--- src/rtl/bcd_display_ctrl_if.sv ---
// Handshake and display-digit bundle between a result source and bcd_display_ctrl.
// master = value producer / display consumer, slave = the controller.
interface bcd_display_ctrl_if #(
    parameter int IN_WIDTH = 14
);
    logic [IN_WIDTH-1:0] in_value;
    logic                in_valid;
    logic                in_ready;
    logic [3:0]          number_0;
    logic [3:0]          number_1;
    logic [3:0]          number_2;
    logic [3:0]          number_3;
    logic                busy;
    logic                update_done;
    logic                overflow;

    modport master (
        output in_value, in_valid,
        input  in_ready, number_0, number_1, number_2, number_3,
        input  busy, update_done, overflow
    );

    modport slave (
        input  in_value, in_valid,
        output in_ready, number_0, number_1, number_2, number_3,
        output busy, update_done, overflow
    );
endinterface

--- src/rtl/bcd_display_ctrl.sv ---
// Binary-to-BCD sequencing controller for the 4-digit display multiplexer (serial double-dabble).
// Optional macro LEADING_ZERO_BLANK_EN blanks leading zero digits at non-overflow commits.
module bcd_display_ctrl #(
    parameter int          IN_WIDTH   = 14,
    parameter logic [3:0]  BLANK_CODE = 4'hF,
    parameter logic [3:0]  ERR_CODE   = 4'hE
) (
    input  logic                  clk,
    input  logic                  reset,
    bcd_display_ctrl_if.slave     bus
);

    localparam int CNT_W = (IN_WIDTH > 1) ? $clog2(IN_WIDTH) : 1;
    localparam logic [CNT_W-1:0] CNT_LAST = CNT_W'(IN_WIDTH - 1);

    typedef enum logic [1:0] {
        IDLE    = 2'd0,
        CONVERT = 2'd1,
        COMMIT  = 2'd2
    } state_e;

    // Add 3 to every nibble that is 5 or more; nibbles never carry into each other.
    function automatic logic [15:0] dabble_adjust(input logic [15:0] acc);
        logic [15:0] res;
        res = acc;
        for (int i = 0; i < 4; i++) begin
            if (acc[i*4 +: 4] >= 4'd5) begin
                res[i*4 +: 4] = acc[i*4 +: 4] + 4'd3;
            end else begin
                res[i*4 +: 4] = acc[i*4 +: 4];
            end
        end
        return res;
    endfunction

    function automatic logic [15:0] commit_digits(input logic [15:0] acc, input logic ovf);
        logic [15:0] res;
        logic        lead;
        res  = acc;
        lead = 1'b1;
        if (ovf) begin
            res = {ERR_CODE, BLANK_CODE, BLANK_CODE, BLANK_CODE};
        end else begin
`ifdef LEADING_ZERO_BLANK_EN
            for (int i = 3; i >= 1; i--) begin
                if (lead && (acc[i*4 +: 4] == 4'd0)) begin
                    res[i*4 +: 4] = BLANK_CODE;
                end else begin
                    lead = 1'b0;
                end
            end
`else
            res = acc;
`endif
        end
        return res;
    endfunction

    state_e               state_q, state_d;
    logic [IN_WIDTH-1:0]  sr_q, sr_d;
    logic [15:0]          acc_q, acc_d;
    logic [CNT_W-1:0]     cnt_q, cnt_d;
    logic                 ovf_pend_q, ovf_pend_d;
    logic [15:0]          digits_q, digits_d;
    logic                 overflow_q, overflow_d;
    logic                 update_done_q, update_done_d;
    logic                 in_ready_q, in_ready_d;
    logic                 busy_q, busy_d;

    // Next-state, datapath and registered-output next values.
    always_comb begin
        state_d       = state_q;
        sr_d          = sr_q;
        acc_d         = acc_q;
        cnt_d         = cnt_q;
        ovf_pend_d    = ovf_pend_q;
        digits_d      = digits_q;
        overflow_d    = overflow_q;
        update_done_d = 1'b0;

        case (state_q)
            IDLE: begin
                if (bus.in_valid && in_ready_q) begin
                    sr_d       = bus.in_value;
                    acc_d      = 16'd0;
                    cnt_d      = '0;
                    ovf_pend_d = (32'(bus.in_value) > 32'd9999);
                    state_d    = CONVERT;
                end else begin
                    state_d    = IDLE;
                end
            end
            CONVERT: begin
                // MSBs leaving the 16-bit accumulator are dropped; only happens for overflow values.
                {acc_d, sr_d} = {dabble_adjust(acc_q), sr_q} << 1;
                cnt_d         = cnt_q + {{(CNT_W-1){1'b0}}, 1'b1};
                if (cnt_q == CNT_LAST) begin
                    state_d = COMMIT;
                end else begin
                    state_d = CONVERT;
                end
            end
            COMMIT: begin
                digits_d      = commit_digits(acc_q, ovf_pend_q);
                overflow_d    = ovf_pend_q;
                update_done_d = 1'b1;
                state_d       = IDLE;
            end
            default: begin
                state_d = IDLE;
            end
        endcase

        in_ready_d = (state_d == IDLE);
        busy_d     = (state_d != IDLE);
    end

    // State, datapath and output registers with synchronous reset.
    always_ff @(posedge clk) begin
        if (reset) begin
            state_q       <= IDLE;
            sr_q          <= '0;
            acc_q         <= 16'd0;
            cnt_q         <= '0;
            ovf_pend_q    <= 1'b0;
            digits_q      <= 16'd0;
            overflow_q    <= 1'b0;
            update_done_q <= 1'b0;
            in_ready_q    <= 1'b1;
            busy_q        <= 1'b0;
        end else begin
            state_q       <= state_d;
            sr_q          <= sr_d;
            acc_q         <= acc_d;
            cnt_q         <= cnt_d;
            ovf_pend_q    <= ovf_pend_d;
            digits_q      <= digits_d;
            overflow_q    <= overflow_d;
            update_done_q <= update_done_d;
            in_ready_q    <= in_ready_d;
            busy_q        <= busy_d;
        end
    end

    assign bus.number_3    = digits_q[15:12];
    assign bus.number_2    = digits_q[11:8];
    assign bus.number_1    = digits_q[7:4];
    assign bus.number_0    = digits_q[3:0];
    assign bus.overflow    = overflow_q;
    assign bus.update_done = update_done_q;
    assign bus.in_ready    = in_ready_q;
    assign bus.busy        = busy_q;

endmodule

--- src/flat_wrapper.sv ---
// flat-port wrapper written by rule: the top's interface ports become plain ports
module bcd_display_ctrl_flat 
#(
    parameter int          IN_WIDTH   = 14,
    parameter logic [3:0]  BLANK_CODE = 4'hF,
    parameter logic [3:0]  ERR_CODE   = 4'hE
)
  (clk, reset, bus_in_value, bus_in_valid, bus_in_ready, bus_number_0, bus_number_1, bus_number_2, bus_number_3, bus_busy, bus_update_done, bus_overflow);
  bcd_display_ctrl_if #(.IN_WIDTH(IN_WIDTH)) bus_i ();
  input  logic clk;
  input  logic reset;
  input wire logic [$bits(bus_i.in_value)-1:0] bus_in_value;
  input wire logic [$bits(bus_i.in_valid)-1:0] bus_in_valid;
  output wire logic [$bits(bus_i.in_ready)-1:0] bus_in_ready;
  output wire logic [$bits(bus_i.number_0)-1:0] bus_number_0;
  output wire logic [$bits(bus_i.number_1)-1:0] bus_number_1;
  output wire logic [$bits(bus_i.number_2)-1:0] bus_number_2;
  output wire logic [$bits(bus_i.number_3)-1:0] bus_number_3;
  output wire logic [$bits(bus_i.busy)-1:0] bus_busy;
  output wire logic [$bits(bus_i.update_done)-1:0] bus_update_done;
  output wire logic [$bits(bus_i.overflow)-1:0] bus_overflow;
  assign bus_i.in_value = bus_in_value;
  assign bus_i.in_valid = bus_in_valid;
  assign bus_in_ready = bus_i.in_ready;
  assign bus_number_0 = bus_i.number_0;
  assign bus_number_1 = bus_i.number_1;
  assign bus_number_2 = bus_i.number_2;
  assign bus_number_3 = bus_i.number_3;
  assign bus_busy = bus_i.busy;
  assign bus_update_done = bus_i.update_done;
  assign bus_overflow = bus_i.overflow;
  bcd_display_ctrl #(.IN_WIDTH(IN_WIDTH), .BLANK_CODE(BLANK_CODE), .ERR_CODE(ERR_CODE)) u_core (.clk(clk), .reset(reset), .bus(bus_i));
endmodule
--- config.mk ---
export PLATFORM = ihp-sg13g2
export DESIGN_NAME = bcd_display_ctrl_flat
export DESIGN_NICKNAME = d
export VERILOG_FILES = /design/src/rtl/bcd_display_ctrl_if.sv /design/src/rtl/bcd_display_ctrl.sv /design/src/flat_wrapper.sv
export SDC_FILE = /design/constraint.sdc
export NUM_CORES = 1
export LEC_CHECK = 0
export BUFFER_PORTS_ARGS = -buffer_cell sg13g2_buf_4
export CORE_MARGIN = 35
export CORE_UTILIZATION = 25
export DETAILED_ROUTE_END_ITERATION = 6
export GPL_TIMING_DRIVEN = 1
export PLACE_DENSITY = 0.46
export SYNTH_ARGS = -nofsm -noshare
export SYNTH_HDL_FRONTEND = slang
export SYNTH_SLANG_ARGS = --single-unit
--- constraint.sdc ---
create_clock -name clk -period 2.68 [get_ports clk]
set_clock_uncertainty 0.05 [all_clocks]
set_input_delay 0.268 -clock clk [delete_from_list [all_inputs] [get_ports clk]]
set_output_delay 0.268 -clock clk [all_outputs]
set_load 0.005 [all_outputs]
==> run_results.csv, run 1 <==
group,metric,value,unit
place,dp_hpwl,6.99,mm
critical_path,endpoint_kind,"flip-flop",
timing,period_needed,1380,ps
timing,setup_violations,0,
die,core-area,0.0194,sq mm
logic_synthesis,syn_area,0.00509,sq mm
die,io-pin-count,37,
global_route,first_global_vias,2281,
logic_synthesis,syn-mean-instance-area,17.8,sq um
routing,post_drt_wl_per_cell,23.4,um
die,n_tap_cell,0,
min_path,worstHoldStart,"bus_in_value[0]",
critical_path,crit_slowest_cell,"buf_1",
die,die_w,213,um
critical_path,r2r_setup_slack,1300,ps
die,num_rows,36,
routing,drt_iter0_drc,55,
timing,post-route-worst-setup-slack,1300,ps
min_path,worstHoldPathCells,3,
critical_path,cpMostUsedCell,"buf_1",
routing,num_vias,2168,
critical_path,path_max_fanout,8,
timing,setup_tns,0,ps
global_route,antenna_found_initial,0,
clock_network,clk_latency,290,ps
global_route,overflow,0,
clock_network,htreeDepth,4,
cells_and_area,fin_nets,415,
logic_synthesis,synth_cells,285,
routing,via_per_inst,5.38,
timing,clock.fmax,722,MHz
die,initial_core_util,26.2,%
die,dieArea,0.0452,sq mm
timing,slew_headroom,90.9,%
cells_and_area,syn_to_final_growth,31.1,%
job,max_cap_viol_count,0,
min_path,min_to,"u_core.sr_q[0]",
timing,drv_fanout,1,
die,die_h,213,um
place,place.gp.congestion,0.489,
critical_path,path_class,"flip-flop to flip-flop",
min_path,hold_path_class,"primary input to flip-flop",
critical_path,cp.arrival,1510,ps
critical_path,r2r_cells,6,
global_route,grt_pass1_wl,14.8,mm
cells_and_area,stdcell_count,403,
timing,hold_viol,0,
clock_network,cts_sinks,57,
critical_path,worstReg2RegEnd,"u_core.sr_q[6]",
cells_and_area,drive_above_1_share,17.4,%
critical_path,worstSetupStartpointType,"flip-flop",
global_route,grt_usage,2.90,%
clock_network,root_buffer,"buf_8",
routing,drc,0,
place,pre_cts_slack,1280,ps
logic_synthesis,synth_seq_cells,57,
logic_synthesis,synth-seq-area-share,54.9,%
outcome,status,"complete, but fails checks",
logic_synthesis,synth-warning-count,1,
critical_path,cp_cell_sequence,"nand2b_2, buf_1, buf_1, mux2_2, a22oi_1, inv_1",
place,port_buffers,36,
pwr,peakVddDrop,7.03,mV
timing,rsz0062_at_grt,"no",
cells_and_area,fillCellCount,1246,
timing,tightest_slew,228,ps
routing,drt_pass1_iterations,4,
critical_path,crit_buf_inv,3,
clock_network,cts_tree,"done",
pwr,power_density,379,mW/mm^2
cells_and_area,n_antenna_cell,0,
clock_network,clk_path_buf_depth,2,
clock_network,hold_buffers,0,
pwr,cellLeakagePower,837,nW
routing,postRouteAntennaNets,0,
clock_network,ctsResizeCount,0,
place,dp_cells,379,
clock_network,cts_buffers,17,
timing,period_share,51.7,%
clock_network,postCtsSetupBuffers,0,
clock_network,path_clk_slew,30,ps
outcome,violations,"fanout limit",
critical_path,r2r-start,"u_core.state_q[1]",
critical_path,path_delay_family,"buffers and inverters",
global_route,grt_max_degree,17,
critical_path,max_stage_delay,260,ps
routing,routed_wl,9.42,mm
logic_synthesis,synthDistinctLibCells,31,
timing,slew_violations,0,
critical_path,required,2800,ps
[worst register-to-register path, stage by stage (launching register included)]
cell and delay [ps]:
dfrbpq_1 240, nand2b_2 160, buf_1 210, buf_1 260, mux2_2 230, a22oi_1 80
inv_1 40
[metal layers]
metal   wire length [um]  up-vias  track usage [%]
Metal1                 -     1208                -
Metal2              4740      942             6.49
Metal3              4560       18             5.21
Metal4               121        0                0
Metal5                 0        -                0
[where the power goes]
group,switching (mW),internal [mW]
Combinational,0.0525,0.0442
Clock,0.341,0.898
Sequential,0.0113,1.18
[registers in the layout (all words and copies together), names as in the netlist]
name	flops
u_core.acc_q	16
u_core.bus.busy	1
u_core.bus.in_ready	1
u_core.bus.overflow	1
u_core.bus.update_done	1
u_core.cnt_q	4
u_core.digits_q	16
u_core.ovf_pend_q	1
u_core.sr_q	14
u_core.state_q	2
[cell usage after synthesis, drive strengths merged]
master / n / area [sq um]
o21ai: 27 / 245
mux2: 13 / 250
or2: 4 / 36.3
nor2: 35 / 258
nand4: 3 / 32.7
nor2b: 1 / 12.7
nand2b: 3 / 32.7
xor2: 3 / 43.5
nor4: 5 / 98.0
a22oi: 16 / 174
a21o: 3 / 38.1
and2: 1 / 9.07
nor3: 32 / 290
a21oi: 16 / 151
tiehi: 1 / 7.26
or3: 1 / 14.5
buf: 17 / 274
nand3b: 2 / 25.4
dfrbpq: 57 / 2790
nand3: 4 / 36.3
inv: 18 / 98.0
nand2: 23 / 167
[area by class of cell]
cell class	count	area, sq um	share of cell area (%)
Clock buffer	17	749	11.2
Sequential cell	57	2790	41.9
Timing Repair Buffer	55	660	9.91
Multi-Input combinational cell	192	1910	28.7
Inverter	18	98.0	1.47
Clock inverter	7	38.1	0.572
Tie cell	57	414	6.21
[worst max-delay path by stage]
stage | depth (start not counted) | end | from
floorplan | 5 | u_core.acc_q[11] | bus_in_valid
global placement | 6 | u_core.sr_q[1] | u_core.state_q[1]
detailed placement | 6 | u_core.sr_q[6] | u_core.state_q[1]
CTS | 6 | u_core.sr_q[6] | u_core.state_q[1]
global route | 6 | u_core.sr_q[4] | u_core.state_q[1]
finish | 6 | u_core.sr_q[6] | u_core.state_q[1]
[per-stage QoR]
step	utilization (%)	hold WS, ps	power, mW	cell area [sq um]
after global placement	30.3	242	1.30	5880
after global routing	34.4	80.2	2.61	6670
final	34.4	95.8	2.53	6670
after floorplan	-	228	1.28	5490
after detailed placement	30.3	241	1.30	5880
after CTS	34.4	85.0	2.56	6670
[logic make-up after synthesis]
logic type | count (synthesis) | synth area share (%)
buffers and inverters | 35 | 7.31
xor gates and xnor gates | 3 | 0.856
other | 1 | 0.143
muxes | 13 | 4.92
AOI/OAI and AO/OA | 62 | 11.9
and+or+nand+nor | 114 | 19.9
DFF | 57 | 54.9
[layout by cell type, fill, tap and decap left out]
| cell | instances |
|---|---|
| dfrbpq_1 | 57 |
| tiehi | 57 |
| buf_4 | 36 |
| nor2_1 | 34 |
| nor3_1 | 32 |
| o21ai_1 | 27 |
| inv_1 | 25 |
| nand2_1 | 23 |
| buf_1 | 19 |
| a22oi_1 | 16 |
| buf_16 | 16 |
| a21oi_1 | 15 |
| mux2_2 | 8 |
| mux2_1 | 5 |
| nand3_1 | 4 |
| nor4_2 | 4 |
| or2_1 | 4 |
| a21o_1 | 3 |
| xor2_1 | 3 |
| nand4_1 | 3 |
| nand2b_1 | 2 |
| nand3b_1 | 2 |
| nor2_2 | 1 |
| nor2b_2 | 1 |
| a21oi_2 | 1 |
| or3_2 | 1 |
| nand2b_2 | 1 |
| and2_1 | 1 |
| nor4_1 | 1 |
| buf_8 | 1 |
(Power assumes the default switching activity.)
==> run 2: changes to the inputs <==
==> constraint.sdc (replaced) <==
create_clock -name clk -period 1.4 [get_ports clk]
set_clock_uncertainty 0.05 [all_clocks]
set_input_delay 0.14 -clock clk [delete_from_list [all_inputs] [get_ports clk]]
set_output_delay 0.14 -clock clk [all_outputs]
set_load 0.005 [all_outputs]
==> run 2 against run 1 <==
Net effect: the flow still finishes with violations (fanout limit); sequential power grew 92%; global-route usage is 0.079 points higher; register-to-register slack worse by 1200 ps; worst setup slack got worse by 1200 ps; combinational power is 98% higher; clock power grew 91%; flip-flop and latch count is the same; largest power group unchanged.
==> run_results.csv, run 2 (synthesis results as in run 1) <==
group,metric,value,unit
timing,post-route-worst-setup-slack,80.8,ps
timing,slew_headroom,90.1,%
critical_path,cp.arrival,1440,ps
cells_and_area,n_antenna_cell,0,
routing,postRouteAntennaNets,0,
timing,period_needed,1320,ps
critical_path,r2r_setup_slack,80,ps
pwr,power_frac_seq,47.1,%
critical_path,startpoint,"u_core.state_q[1]",
timing,hold_viol,0,
pwr,cellLeakagePower,831,nW
die,dieArea,0.0452,sq mm
die,io-pin-count,37,
timing,setup_violations,0,
min_path,hold_path_class,"primary input to flip-flop",
clock_network,path_clk_slew,30,ps
pwr,power_density,721,mW/mm^2
global_route,grt_max_degree,17,
critical_path,required,1520,ps
clock_network,root_buffer,"buf_8",
global_route,grt_usage,2.97,%
die,die_h,213,um
timing,setup_tns,0,ps
routing,drt_pass1_iterations,4,
timing,slew_violations,0,
clock_network,htreeDepth,4,
timing,rsz0062_at_grt,"no",
cells_and_area,most-common-layout-cells,"dfrbpq_1 (57), tiehi (57), buf_4 (36), nor2_1 (34), nor3_1 (32)",
routing,route.metal3.wl,4.60,mm
routing,dr_wl_metal4,7,um
routing,drt_iter0_drc,80,
critical_path,r2r_cells,5,
global_route,first_global_vias,2310,
critical_path,worstReg2RegEnd,"u_core.sr_q[0]",
place,dp_hpwl,7.04,mm
cells_and_area,stdcell_count,406,
cells_and_area,drive_above_1_share,18.0,%
die,n_tap_cell,0,
place,dp_cells,379,
pwr,p_switching,0.775,mW
pwr,peakVddDrop,5.75,mV
pwr,power,4.85,mW
cells_and_area,final_core_util,34.6,%
routing,num_vias,2165,
cells_and_area,syn_to_final_growth,32.1,%
clock_network,cts_sinks,57,
place,pre_cts_slack,239,ps
cells_and_area,fin_area,0.00672,sq mm
routing,drc,0,
place,port_buffers,36,
critical_path,cp-endpoint,"u_core.sr_q[0]",
die,die_w,213,um
place,place.gp.congestion,0.487,
outcome,violations,"fanout limit",
pwr,swShare,16.0,%
pwr,internal_power,4.07,mW
timing,drv_fanout,1,
critical_path,endpoint_kind,"flip-flop",
routing,post_drt_wl_per_cell,23.3,um
critical_path,r2r-start,"u_core.state_q[1]",
clock_network,ctsResizeCount,0,
clock_network,cts_tree,"done",
global_route,antenna_found_initial,0,
die,initial_core_util,26.2,%
routing,routed_wl,9.47,mm
clock_network,clk_latency,290,ps
timing,tightest_slew,248,ps
global_route,grt_pass1_wl,15.0,mm
routing,via_per_inst,5.33,
die,num_rows,36,
cells_and_area,reg_top3,"u_core.acc_q: 16 flops, u_core.digits_q: 16 flops, u_core.sr_q: 14 flops",
timing,clock.fmax,758,MHz
pwr,clkPwrFrac,48.9,%
clock_network,cts_buffers,17,
cells_and_area,fin_nets,418,
clock_network,clk_path_buf_depth,2,
routing,wl_metal2,4.86,mm
timing,period_share,94.2,%
timing,fin_hold_ws,92.9,ps
outcome,status,"complete, but fails checks",
global_route,overflow,0,
pwr,combPwrFrac,3.9,%
die,core-area,0.0194,sq mm
critical_path,path_max_fanout,8,
place,placed_area,0.00588,sq mm
critical_path,worstSetupStartpointType,"flip-flop",
job,max_cap_viol_count,0,
critical_path,path_class,"flip-flop to flip-flop",
[run 2: cell count changes in the layout (fill, tap and decap cells not counted), sizes merged]
cell         previous run  this run
dlygate4sd3             0         3
[run 2: area by class of cell]
type	count	area (sq um)
fill	1263	12700
inverter	18	98.0
sequential	57	2790
multi-input combinational	192	1910
tie	57	414
clock buffer	17	749
clock inverter	7	38.1
timing repair buffer	58	715
[run 2: how the worst min path moves through the flow]
stage / start / endpoint / slack, ps / depth (start not counted)
2_1_floorplan: bus_in_value[0] / u_core.sr_q[0] / 200 / 2
3_3_place_gp: u_core.digits_q[12] / u_core.digits_q[12] / 240 / 2
3_5_place_dp: u_core.cnt_q[3] / u_core.state_q[1] / 240 / 2
4_1_cts: bus_in_value[2] / u_core.sr_q[2] / 80 / 4
5_1_grt: bus_in_value[1] / u_core.sr_q[1] / 80 / 4
6_report: bus_in_value[2] / u_core.sr_q[2] / 90 / 4
[run 2: worst max-delay path: stages, from the launching register on]
cell	delay [ps]
dfrbpq_1	240
nand2b_2	190
buf_2	180
nand3_1	100
a21oi_1	80
dlygate4sd3_1	370
[run 2: per-layer routing]
| metal | global-route usage [%] | share of wire, % | up-vias |
|---|---|---|---|
| Metal5 | 0 | 0 | - |
| Metal4 | 0 | 0.074 | 0 |
| Metal3 | 5.20 | 49 | 2 |
| Metal2 | 6.85 | 51 | 948 |
| Metal1 | - | - | 1215 |
[run 2: repair_timing]
item | in CTS | in global routing
hold endpoints to repair | 4 | 0
setup buffers | 0 | 0
hold buffers | 3 | 0
[run 2: power groups by stage]
stage | registers [mW] | logic [mW] | clock network (mW)
6_report | 2.28 | 0.191 | 2.37
5_1_grt | 2.29 | 0.214 | 2.50
2_1_floorplan | 2.29 | 0.159 | 0
3_5_place_dp | 2.30 | 0.187 | 0
4_1_cts | 2.28 | 0.193 | 2.43
3_3_place_gp | 2.30 | 0.186 | 0
